$ cat src/rtl/seqdet_frame_arbiter.sv
`default_nettype none
// ============================================================================
// Module   : seqdet_frame_arbiter
// Purpose  : Time-shares one serial pattern detector between NCH bit-stream
//            requesters. Round-robin grant, one FRAME_LEN-bit frame per
//            grant, detector history cleared at every frame start. Each
//            finished frame reports its owning channel and match count.
// Options  : SEQDET_TIMEOUT_EN - when defined, a frame whose granted channel
//            stays idle for TMO cycles is ended early with aborted=1.
// Revision : 1.0 - initial release
// ============================================================================
module seqdet_frame_arbiter #(
  parameter int              NCH       = 4,
  parameter int              PLEN      = 4,
  parameter logic [PLEN-1:0] PATTERN   = 4'b1001,
  parameter int              FRAME_LEN = 16,
  parameter int              CNTW      = 5,
  parameter int              TMO       = 8
) (
  input  logic                   clk,
  input  logic                   rst,
  input  logic [NCH-1:0]         req,
  input  logic [NCH-1:0]         din,
  input  logic [NCH-1:0]         din_valid,
  output logic [NCH-1:0]         gnt,
  output logic                   busy,
  output logic                   match,
  output logic                   done,
  output logic [$clog2(NCH)-1:0] done_ch,
  output logic [CNTW-1:0]        match_cnt,
  output logic                   aborted
);

  localparam int               CHW         = $clog2(NCH);
  localparam int               BCW         = $clog2(FRAME_LEN + 1);
  localparam logic [CHW:0]     NCH_EXT     = (CHW + 1)'(NCH);
  localparam logic [CHW-1:0]   LAST_CH     = CHW'(NCH - 1);
  localparam logic [BCW-1:0]   LAST_BIT    = BCW'(FRAME_LEN - 1);
  localparam logic [BCW-1:0]   FIRST_CHECK = BCW'(PLEN - 1);
  localparam logic [CNTW-1:0]  CNT_MAX     = '1;

  typedef enum logic [1:0] {
    S_IDLE  = 2'd0,
    S_GRANT = 2'd1,
    S_RUN   = 2'd2,
    S_DONE  = 2'd3
  } state_t;

  state_t          state;
  state_t          state_next;

  logic [CHW-1:0]  rr_ptr;
  logic [CHW-1:0]  ch;
  logic [PLEN-2:0] hist;
  logic [BCW-1:0]  bitcnt;
  logic [CNTW-1:0] cnt;

  logic [NCH-1:0]  req_rot;
  logic            pick_found;
  logic [CHW:0]    pick_sum;
  logic [CHW-1:0]  pick_ch;

  logic            accept;
  logic [PLEN-1:0] window;
  logic            hit;
  logic [CNTW-1:0] cnt_next;
  logic            last_bit;
  logic            req_lost;
  logic            tmo_hit;
  logic            frame_end;
  logic            abort_now;

  // Requests rotated so that bit 0 is the channel under the rr pointer
  assign req_rot = NCH'({req, req} >> rr_ptr);

  // First requester at or after the rr pointer, wrapping back to channel 0
  always_comb begin
    pick_found = 1'b0;
    pick_sum   = '0;
    for (int i = 0; i < NCH; i++) begin
      if (!pick_found && req_rot[i]) begin
        pick_found = 1'b1;
        pick_sum   = {1'b0, rr_ptr} + (CHW + 1)'(i);
      end
    end
    if (pick_sum >= NCH_EXT) begin
      pick_sum = pick_sum - NCH_EXT;
    end
    pick_ch = pick_sum[CHW-1:0];
  end

  // Only the granted channel's bit stream reaches the detector, and only in RUN
  assign accept   = (state == S_RUN) && din_valid[ch];
  assign window   = {hist, din[ch]};
  assign hit      = accept && (window == PATTERN) && (bitcnt >= FIRST_CHECK);
  assign cnt_next = (hit && (cnt != CNT_MAX)) ? cnt + CNTW'(1) : cnt;
  assign last_bit = accept && (bitcnt == LAST_BIT);
  assign req_lost = !req[ch];

`ifdef SEQDET_TIMEOUT_EN
  localparam int             TW       = $clog2(TMO + 1);
  localparam logic [TW-1:0]  TMO_LAST = TW'(TMO - 1);

  logic [TW-1:0] idle_cnt;

  // Cycles since the last accepted bit (GRANT counts as a fresh start), so the
  // frame ends exactly TMO cycles after the last accepted bit
  always_ff @(posedge clk or negedge rst) begin
    if (!rst) begin
      idle_cnt <= '0;
    end else if ((state == S_GRANT) || accept) begin
      idle_cnt <= TW'(1);
    end else if (state == S_RUN) begin
      idle_cnt <= idle_cnt + TW'(1);
    end
  end

  assign tmo_hit = (state == S_RUN) && !din_valid[ch] && (idle_cnt == TMO_LAST);
`else
  // TMO only matters with the idle timeout; keep the parameter referenced
  logic tmo_unused;
  assign tmo_unused = ^32'(TMO);
  assign tmo_hit    = 1'b0;
`endif

  // Next-state decode plus the frame-end controls used by the datapath
  always_comb begin
    state_next = state;
    frame_end  = 1'b0;
    abort_now  = 1'b0;
    case (state)
      S_IDLE: begin
        if (pick_found) begin
          state_next = S_GRANT;
        end
      end
      S_GRANT: begin
        state_next = S_RUN;
      end
      S_RUN: begin
        if (last_bit || req_lost || tmo_hit) begin
          state_next = S_DONE;
          frame_end  = 1'b1;
          // A frame that just took its final bit is complete, not aborted
          abort_now  = !last_bit;
        end
      end
      S_DONE: begin
        state_next = S_IDLE;
      end
      default: begin
        state_next = S_IDLE;
      end
    endcase
  end

  // State register
  always_ff @(posedge clk or negedge rst) begin
    if (!rst) begin
      state <= S_IDLE;
    end else begin
      state <= state_next;
    end
  end

  // Grant, detector history, counters and the registered frame report
  always_ff @(posedge clk or negedge rst) begin
    if (!rst) begin
      rr_ptr    <= '0;
      ch        <= '0;
      gnt       <= '0;
      hist      <= '0;
      bitcnt    <= '0;
      cnt       <= '0;
      match     <= 1'b0;
      done      <= 1'b0;
      done_ch   <= '0;
      match_cnt <= '0;
      aborted   <= 1'b0;
    end else begin
      match   <= hit;
      done    <= 1'b0;
      aborted <= 1'b0;
      case (state)
        S_IDLE: begin
          if (pick_found) begin
            ch  <= pick_ch;
            gnt <= NCH'(1) << pick_ch;
          end
        end
        S_GRANT: begin
          hist   <= '0;
          bitcnt <= '0;
          cnt    <= '0;
        end
        S_RUN: begin
          if (accept) begin
            hist   <= window[PLEN-2:0];
            bitcnt <= bitcnt + BCW'(1);
            cnt    <= cnt_next;
          end
          if (frame_end) begin
            gnt       <= '0;
            done      <= 1'b1;
            done_ch   <= ch;
            match_cnt <= cnt_next;
            aborted   <= abort_now;
          end
        end
        S_DONE: begin
          rr_ptr <= (ch == LAST_CH) ? '0 : ch + CHW'(1);
        end
        default: begin
          gnt <= '0;
        end
      endcase
    end
  end

  assign busy = (state != S_IDLE);

endmodule
`default_nettype wire

$ cat config.mk
export PLATFORM = asap7
export DESIGN_NAME = seqdet_frame_arbiter
export DESIGN_NICKNAME = d
export VERILOG_FILES = /design/src/rtl/seqdet_frame_arbiter.sv
export SDC_FILE = /design/constraint.sdc
export NUM_CORES = 1
export LEC_CHECK = 0
export ABC_AREA = 1
export BUFFER_PORTS_ARGS = -buffer_cell BUFx2_ASAP7_75t_R
export CORE_MARGIN = 2.5
export CORE_UTILIZATION = 50
export CORNER = BC
export CTS_CLUSTER_SIZE = 40
export DETAILED_ROUTE_END_ITERATION = 8
export PLACE_DENSITY = 0.77
export SYNTH_ARGS = -nofsm -noshare
export SYNTH_HDL_FRONTEND = slang
export SYNTH_SLANG_ARGS = --single-unit
$ cat constraint.sdc
# times in ps, capacitances in fF
create_clock -name clk -period 225 [get_ports clk]
set_input_delay 45 -clock clk [delete_from_list [all_inputs] [get_ports clk]]
set_output_delay 45 -clock clk [all_outputs]
set_load 5 [all_outputs]
==> flow_summary.yaml, run 1 <==
critical_path:
  rrSetupSlack_ps: 6
  reg2regPathDepth: 10
  critical_path.max_stage_delay_ps: 63
  cp.depth: 10
  cp-start-kind: "register"
  crit_family: "flip-flops"
  cp_slowest_cell: "DFFASRHQNx1"
  worstPathCellList: "BUFx3 > AOI21x1 > NAND2x1 > AOI21x1 > BUFx3 > INVx1 > AND2x4 > INVx1 > OR2x2 > NAND2x1"
  path_buf_inv: 4
  reg2reg_to: "cnt[1]$_DFFE_PN0P_"
  timing.rr.start: "ch[0]$_DFFE_PN0P_"
  path_max_fanout: 9
  crit_path_end_kind: "register"
  crit_type: "reg -> reg"
  critical_path_required_ps: 249
  arrival_ps: 243
flow_run:
  cap_violations: 0
sta:
  fin_crit_ps: 219.1
  slew_headroom: 0.6611
  setup_violations: 0
  worst_slew_pin_slew_ps: 108.5
  rsz0062_at_grt: "false"
  fmax_ghz: 4.563
  hold_viol: 0
  fin_skew_ps: 3.328
  final_max_slew_viol_count: 0
  final.setup.worst_slack_ps: 5.857
  fin_crit_sh: 0.9740
  final.setup.tns_ps: 0
yosys:
  synthAdderAreaFrac: 0
  synth_comb_area_leader: "simple AND/OR/NAND/NOR gates"
  yosys.area_share.simple: 0.2809
  yosysTopAreaCell: "DFFASRHQNx1"
  ys.warnings.count: 1
  seq_area_frac_synth: 0.4051
  synth-seq-cells: 33
  syn_area_um2: 30.88
  synth_xor_xnor_area_share: 0.03636
  synth_compound_area_frac: 0.1922
  yosys.cell_types.count: 28
  synth_top_area_frac: 0.4051
  syn_inst: 241
  yosys-top-cells-area: "DFFASRHQNx1, NAND2x1, OAI21x1"
  postSynthAreaPerCell_um2: 0.1281
pwr:
  max-vdd-ir-drop_mv: 6.662
  p_total_uw: 1200
  leakage_uw: 0.01813
  powerDensity_nw_per_um2: 32110
layout:
  syn2layout_area_growth_pct: 21.01
  layout-drive-gt1-share: 0.2247
  fill_cells: 326
  fin_nets: 329
  diodes: 0
cts:
  cts_root_buf: "BUFx2"
  h-tree-depth: 2
  cts_buffers: 5
  cts_buffer_depth: 2
  cts.reportedPaths.clkPinSlew_ps: 24
  clkLatencyLatePin_ps: 37
  cts_tree: "built"
  cts-hold-fix-buffers: 0
  cts.sinks: 33
placed_design:
  portBuffers: 28
  place_ws_ps: 4.348
  gp_congestion: 0.5661
  hpwl_um: 458.3
drt:
  wl_um: 545
  drt-vias-per-instance: 5.551
  m3_length_um: 274
  drt-initial-drc-count: 54
  wl_m2_um: 207
  vias: 2065
  drc: 0
  drt_pre_antenna_iters: 3
  drt.antenna.violating_nets: 0
  top_layer: "M5"
  wl_m4_um: 35
  avgRoutedWirePerCell_um: 1.465
global_routing:
  grt_pass1_vias: 1931
  grt_max_degree: 34
  grtUsageTotal: 0.04105
  grt_pass1_wl_um: 884
  grt-ovfl-total: 0
die:
  core_um2: 58.79
  start_util: 0.5253
  rows: 28
  io_pins: 29
  die_y_um: 12.86
  die_area_um2: 165.3
  die_w_um: 12.86
hold_path:
  holdCritPathClass: "in -> async"
run_status:
  status: "complete, no violations"
## state kept, by name, indices dropped and copies added (netlist names)
name / cells
aborted: 1
bitcnt: 5
ch: 2
cnt: 5
done: 1
done_ch: 2
gnt: 4
hist: 3
match: 1
match_cnt: 5
rr_ptr: 2
state: 2
## layout by cell type (no fill, tap or decap), types with 3 or more instances in the layout
cell type,count
NAND2x1,58
XOR2x2,4
DFFASRHQNx1,33
BUFx2,34
INVx1,45
OAI21x1,21
XNOR2x2,3
NOR2x1,20
TIEHIx1,33
AO21x1,7
AND3x1,3
AOI21x1,16
AO22x1,3
AND2x2,7
BUFx3,10
## logic make-up (layout without fill, tap and decap cells)
| kind of cell | count (synthesis) | in the layout |
|---|---|---|
| AOI/OAI and AO/OA | 52 | 52 |
| buffers and inverters | 52 | 95 |
| and+or+nand+nor | 96 | 96 |
| other | 1 | 33 |
| DFF | 33 | 33 |
| xor gates and xnor gates | 7 | 7 |
## worst max path at each step
stage	start	endpoint	slack (ps)
after floorplan	ch[0]$_DFFE_PN0P_	cnt[1]$_DFFE_PN0P_	16
after detailed placement	rr_ptr[0]$_DFFE_PN0P_	gnt[2]$_DFFE_PN0P_	4
after global routing	ch[0]$_DFFE_PN0P_	cnt[0]$_DFFE_PN0P_	0.2
final	ch[0]$_DFFE_PN0P_	cnt[1]$_DFFE_PN0P_	6
after CTS	ch[0]$_DFFE_PN0P_	cnt[1]$_DFFE_PN0P_	2
after global placement	rr_ptr[0]$_DFFE_PN0P_	gnt[2]$_DFFE_PN0P_	3
## worst reg2reg max path, stage by stage, from the launching register on
cell,delay [ps]
DFFASRHQNx1,63
BUFx3,21
AOI21x1,8
NAND2x1,10
AOI21x1,13
BUFx3,21
INVx1,12
AND2x4,20
INVx1,11
OR2x2,18
NAND2x1,9
## per-layer routing
metal | up-vias | global-route usage
M2 | 1124 | 0.08261
M6 | 0 | 0
M3 | 71 | 0.08570
M1 | 850 | -
M5 | 0 | 0.01791
M7 | - | 0
M4 | 20 | 0.01252
## Yosys cell counts
master and instances:
AND2x4 1, AO32x1 1, XOR2x2 4, DFFASRHQNx1 33, BUFx2 2, OR2x2 2
NOR2x1 20, XNOR2x2 3, NAND3x1 2, AOI21x1 16, NAND2x2 1, OR4x1 1
TIEHIx1 1, BUFx6f 1, AOI22x1 1, BUFx4f 1, INVx1 45, AO22x1 3
AND3x1 3, AND2x2 8, OAI22x1 1, AO21x1 7, OA21x2 2, INVx2 1
NAND2x1 58, OAI21x1 21, INVx3 1, BUFx3 1
## where the power goes
part / internal (uW) / switching (uW) / leakage (uW)
Combinational: 285 / 470 / 0.0142
Sequential: 258 / 54.2 / 0.00349
Clock: 57.8 / 74.8 / 0.000462
Total: 601 / 599 / 0.0181
## through the flow
stage	hold slack (ps)	utilization	std cells	instance area, um^2
6_report	19.59	0.6357	372	37.37
5_1_grt	22.13	0.6357	372	37.37
4_1_cts	22.35	0.6332	371	37.22
3_5_place_dp	40.55	0.6190	362	36.39
3_3_place_gp	40.75	0.6190	362	36.39
2_1_floorplan	28.10	-	273	32.28
## repair_timing
item,CTS,global route
pin swaps,0,1
setup buffers,1,1
setup endpoints to repair,2,3
resized for setup,0,1
## area by class of cell
cell class                 instances  area (um^2)  share of cell area
clock buffer                       7       0.6124             0.01639
tie                               33        1.443             0.03863
multi-input combinational        155        15.79              0.4226
sequential                        33        12.51              0.3348
clock inverter                     1      0.07290            0.001951
timing repair buffer              40        3.208             0.08584
inverter                          47        2.100             0.05618
tap                               56        1.633             0.04370
No activity file was read; power rests on OpenSTA's default activity.
==> run 2: changes to the inputs <==
CELL_PAD_IN_SITES_DETAIL_PLACEMENT = 1   (was not set)
CELL_PAD_IN_SITES_GLOBAL_PLACEMENT = 2   (was not set)
CORE_UTILIZATION = 34   (was 50)
PLACE_DENSITY = 0.82   (was 0.77)
clock period = 190 ps   (was 225 ps; I/O delays follow)
==> flow_summary.yaml, run 2 (synthesis results as in run 1) <==
run_status:
  status: "finished with violations"
  failed_checks: "negative setup slack"
drt:
  drt-initial-drc-count: 39
  drc: 0
  drt_pre_antenna_iters: 2
  avgRoutedWirePerCell_um: 1.553
  drt-vias-per-instance: 5.234
  vias: 2167
  wl_um: 643
  drt.antenna.violating_nets: 0
critical_path:
  arrival_ps: 225
  critical_path_required_ps: 216
  path_buf_inv: 4
  critPathMostFrequentCell: "BUFx6f"
  cp-start-kind: "register"
  critical_path.max_stage_delay_ps: 50
  crit_family: "buffers and inverters"
  worstPathCellList: "BUFx6f > OR2x2 > NAND2x1 > AOI21x1 > BUFx6f > INVx4 > AND2x4 > BUFx6f > AO32x1"
  path_max_fanout: 7
  cp_slowest_cell: "DFFASRHQNx1"
  crit_type: "reg -> reg"
  crit_path_end_kind: "register"
cts:
  h-tree-depth: 2
  cts.sinks: 33
  cts_root_buf: "BUFx2"
  cts_buffer_depth: 2
  cts_buffers: 5
  cts.reportedPaths.clkPinSlew_ps: 24
  clkLatencyLatePin_ps: 38
  cts_tree: "built"
pwr:
  p_int_uw: 873.7
  pwr-share-comb: 0.696
  max-vdd-ir-drop_mv: 9.184
  p_sw_frac: 0.4770
  powerDensity_nw_per_um2: 39870
  pwr-share-clk: 0.097
  p_total_uw: 1671
  seq_power_share: 0.207
  switchingPower_uw: 797.0
  leakage_uw: 0.02291
placed_design:
  place_ws_ps: -8.350
  hpwl_um: 535.2
  portBuffers: 28
  gp_congestion: 0.5260
layout:
  fill_cells: 631
  fin_nets: 359
  diodes: 0
  layout-drive-gt1-share: 0.3555
  regArea_um2: 12.51
  final_cell_mix: "NAND2x1, INVx1, BUFx3"
  syn2layout_area_growth_pct: 35.70
  top_regs: "bitcnt (5), cnt (5), match_cnt (5)"
  layout_commonest_cell: "NAND2x1"
  fin_util: 0.4830
  multi_input_area_um2: 16.80
global_routing:
  grt_pass1_vias: 2258
  grt_max_degree: 34
  grtUsageTotal: 0.03978
  grt-ovfl-total: 0
  grt_pass1_wl_um: 1106
sta:
  hold_viol: 0
  worst_slew_pin_slew_ps: 107.0
  slew_headroom: 0.6658
  setup_violations: 24
  fin_skew_ps: 3.501
  final.setup.worst_slack_ps: -8.773
  final_max_slew_viol_count: 0
  fin_crit_sh: 1.046
  rsz0062_at_grt: "true"
  fmax_ghz: 5.031
  fin_crit_ps: 198.8
die:
  start_util: 0.3560
  die_y_um: 14.53
  rows: 34
  core_um2: 86.75
  die_area_um2: 211.1
  io_pins: 29
  die_w_um: 14.53
hold_path:
  holdCritPathClass: "in -> async"
flow_run:
  cap_violations: 0
## run 2: cell types whose count changed in the layout (fill, tap and decap cells not counted), sizes merged
cell,change
BUF,+30
## run 2: routing by layer
layer | global-route usage | up-vias | wire length (um)
M1 | - | 909 | -
M2 | 0.08428 | 1192 | 272
M3 | 0.07805 | 49 | 305
M4 | 0.01844 | 17 | 45
M5 | 0.01270 | 0 | 19
M6 | 0 | 0 | 0
M7 | 0 | - | 0
## run 2: area by class of cell
cell class / count / share of cell area
Clock inverter: 1 / 0.001740
Sequential cell: 33 / 0.2985
Tie cell: 33 / 0.03445
Inverter: 47 / 0.05463
Timing Repair Buffer: 70 / 0.1479
Tap cell: 68 / 0.04732
Clock buffer: 7 / 0.01461
Multi-Input combinational cell: 155 / 0.4008
## run 2: metrics by stage
step / cell area [um^2] / TNS, ps / hold slack (ps) / instances
2_1_floorplan: 32.78 / -93.71 / 21.10 / 273
3_3_place_gp: 39.86 / -46.01 / 40.94 / 401
3_5_place_dp: 39.86 / -68.99 / 41.64 / 401
4_1_cts: 41.38 / -89.95 / 15.73 / 412
5_1_grt: 41.90 / -310.1 / 10.71 / 414
6_report: 41.90 / -149.9 / 15.75 / 414
## run 2: timing repair
action / CTS / global route
pin swaps: 26 / 19
hold endpoints to repair: 0 / 0
hold buffers: 0 / 0
setup buffers: 2 / 3
setup endpoints to repair: 22 / 28
resized for setup: 14 / 12
gates cloned: 1 / 0
## run 2: power by group through the flow
stage	registers, uW	clock network [uW]	logic (uW)
after floorplan	359	0	769
after global placement	352	0	1060
after detailed placement	353	0	1070
after CTS	346	167	1130
after global routing	350	174	1220
final	346	163	1160
## run 2: worst register-to-register path, stage delays in order (launching register included)
cell and delay, ps:
DFFASRHQNx1 50, BUFx6f 21, OR2x2 20, NAND2x1 9, AOI21x1 13, BUFx6f 19, INVx4 7, AND2x4 16
BUFx6f 15, AO32x1 19
## run 2: final timing paths
kind                       slack, ps               endpoint  cells after the start                   from
min in group clk                  43  bitcnt[4]$_DFFE_PN0P_                      1  bitcnt[4]$_DFFE_PN0P_
min reg2reg                       43  bitcnt[4]$_DFFE_PN0P_                      1  bitcnt[4]$_DFFE_PN0P_
min                               16        match$_DFF_PN0_                      1                    rst
max in group asynchronous        153     gnt[3]$_DFFE_PN0P_                      1                    rst
max reg2reg                       -9  bitcnt[2]$_DFFE_PN0P_                      9      ch[0]$_DFFE_PN0P_
max                               -9  bitcnt[2]$_DFFE_PN0P_                      9      ch[0]$_DFFE_PN0P_
==> run 3: changes to the inputs <==
CORE_ASPECT_RATIO = 1.4   (was not set)
PLACE_DENSITY = 0.88   (was 0.82)
==> flow_summary.yaml, run 3 (synthesis results as in run 1) <==
run_status:
  status: "finished with violations"
  failed_checks: "negative setup slack"
cts:
  cts_buffers: 5
  cts.sinks: 33
  h-tree-depth: 2
  clkLatencyLatePin_ps: 41
  cts_buffer_depth: 2
  cts.reportedPaths.clkPinSlew_ps: 16
  cts_root_buf: "BUFx4"
  cts_tree: "built"
  cts-hold-fix-buffers: 0
die:
  die_w_um: 13.05
  rows: 41
  io_pins: 29
  start_util: 0.3490
  core_um2: 88.47
  die_area_um2: 212.5
  die_y_um: 16.28
sta:
  final.setup.tns_ps: -92.32
  rsz0062_at_grt: "true"
  final.setup.worst_slack_ps: -9.326
  hold_viol: 0
  fin_crit_sh: 1.049
  slew_headroom: 0.6683
  worst_slew_pin_slew_ps: 106.1
  setup_violations: 17
  fin_crit_ps: 199.3
  fmax_ghz: 5.017
  final_max_slew_viol_count: 0
  fin_skew_ps: 2.619
layout:
  layout_commonest_cell: "NAND2x1"
  diodes: 0
  fin_nets: 361
  top_regs: "bitcnt (5), cnt (5), match_cnt (5)"
  fin_util: 0.4810
  final_cell_mix: "NAND2x1, INVx1, BUFx3"
  layout-drive-gt1-share: 0.3649
  syn2layout_area_growth_pct: 37.82
  final_cells: 430
global_routing:
  grt-ovfl-total: 0
  grtUsageTotal: 0.04104
  grt_max_degree: 34
  grt_pass1_wl_um: 1107
  grt_pass1_vias: 2293
drt:
  wl_um: 669
  drt_pre_antenna_iters: 2
  drt-vias-per-instance: 5.179
  drt-initial-drc-count: 38
  vias: 2227
  drt.antenna.violating_nets: 0
  avgRoutedWirePerCell_um: 1.556
  drc: 0
critical_path:
  critical_path_required_ps: 217
  crit_type: "reg -> reg"
  path_max_fanout: 8
  crit_path_end_kind: "register"
  cp-start-kind: "register"
  critical_path.max_stage_delay_ps: 51
  worstPathCellList: "BUFx6f > INVx5 > NAND2x2 > AOI21x1 > NOR2x1 > NOR2x1 > NAND3x1 > XOR2x2 > OAI21x1"
  critPathMostFrequentCell: "NOR2x1"
  arrival_ps: 227
  cp_slowest_cell: "DFFASRHQNx1"
placed_design:
  hpwl_um: 556.2
  gp_congestion: 0.5380
  portBuffers: 28
  place_ws_ps: -9.157
  dp.cells: 415
hold_path:
  holdCritPathClass: "in -> async"
pwr:
  leakage_uw: 0.02317
  max-vdd-ir-drop_mv: 7.782
  powerDensity_nw_per_um2: 39450
  p_total_uw: 1679
flow_run:
  cap_violations: 0
## run 3: changes by cell type in the layout (fill, tap and decap cells not counted), sizes merged
cell / delta
BUF: +3
INV: -1
## run 3: power by group
part / total [uW] / switching, uW / internal, uW
Combinational: 1150 / 656 / 496
Sequential: 356 / 49.4 / 307
Clock: 170 / 87.1 / 83.1
## run 3: cell type report
type | count | area, um^2
repair buffers | 72 | 6.299
inverters | 47 | 2.245
clock buffers | 8 | 0.7290
well taps | 82 | 2.391
tie cells | 33 | 1.443
multi-input cells | 155 | 16.94
fillers | 638 | 45.91
flip-flops and latches | 33 | 12.51
## run 3: per-layer routing
metal / track usage / vias up / wire (um)
M7: 0 / - / 0
M3: 0.09518 / 64 / 389
M4: 0.01791 / 22 / 44
M2: 0.07214 / 1227 / 218
M1: - / 914 / -
M6: 0 / 0 / 0
M5: 0.01151 / 0 / 17
## run 3: critical path: cells and delay by family, from the launching register on
kind | cells | cell delay, ps
buffers and inverters | 2 | 28
flip-flops | 1 | 51
XOR/XNOR | 1 | 30
AO/OA/AOI/OAI | 2 | 17
AND/OR/NAND/NOR | 4 | 57
## run 3: path summary, 6_finish.rpt
path,startpoint,endpoint,slack [ps],depth (start not counted)
max,ch[0]$_DFFE_PN0P_,cnt[0]$_DFFE_PN0P_,-9,9
min,rst,match_cnt[1]$_DFFE_PN0P_,13,1
max reg2reg,ch[0]$_DFFE_PN0P_,cnt[0]$_DFFE_PN0P_,-9,9
min reg2reg,hist[0]$_DFFE_PN0P_,hist[0]$_DFFE_PN0P_,41,1
max in group asynchronous,rst,ch[1]$_DFFE_PN0P_,155,1
min in group clk,din[0],hist[0]$_DFFE_PN0P_,37,6
## run 3: per-stage QoR
step                      cell area [um^2]  hold WS (ps)
after floorplan                      32.78         21.10
after global placement               40.15         39.92
after global routing                 42.56         15.89
after detailed placement             40.15         40.59
final                                42.56         13.33
after CTS                            41.86         14.83
## run 3: timing repair
| action | in CTS | in global routing |
|---|---|---|
| setup buffers | 4 | 2 |
| pin swaps | 24 | 14 |
| cloned | 1 | 0 |
| endpoints found under the setup margin | 18 | 25 |
| gates resized for setup | 14 | 14 |
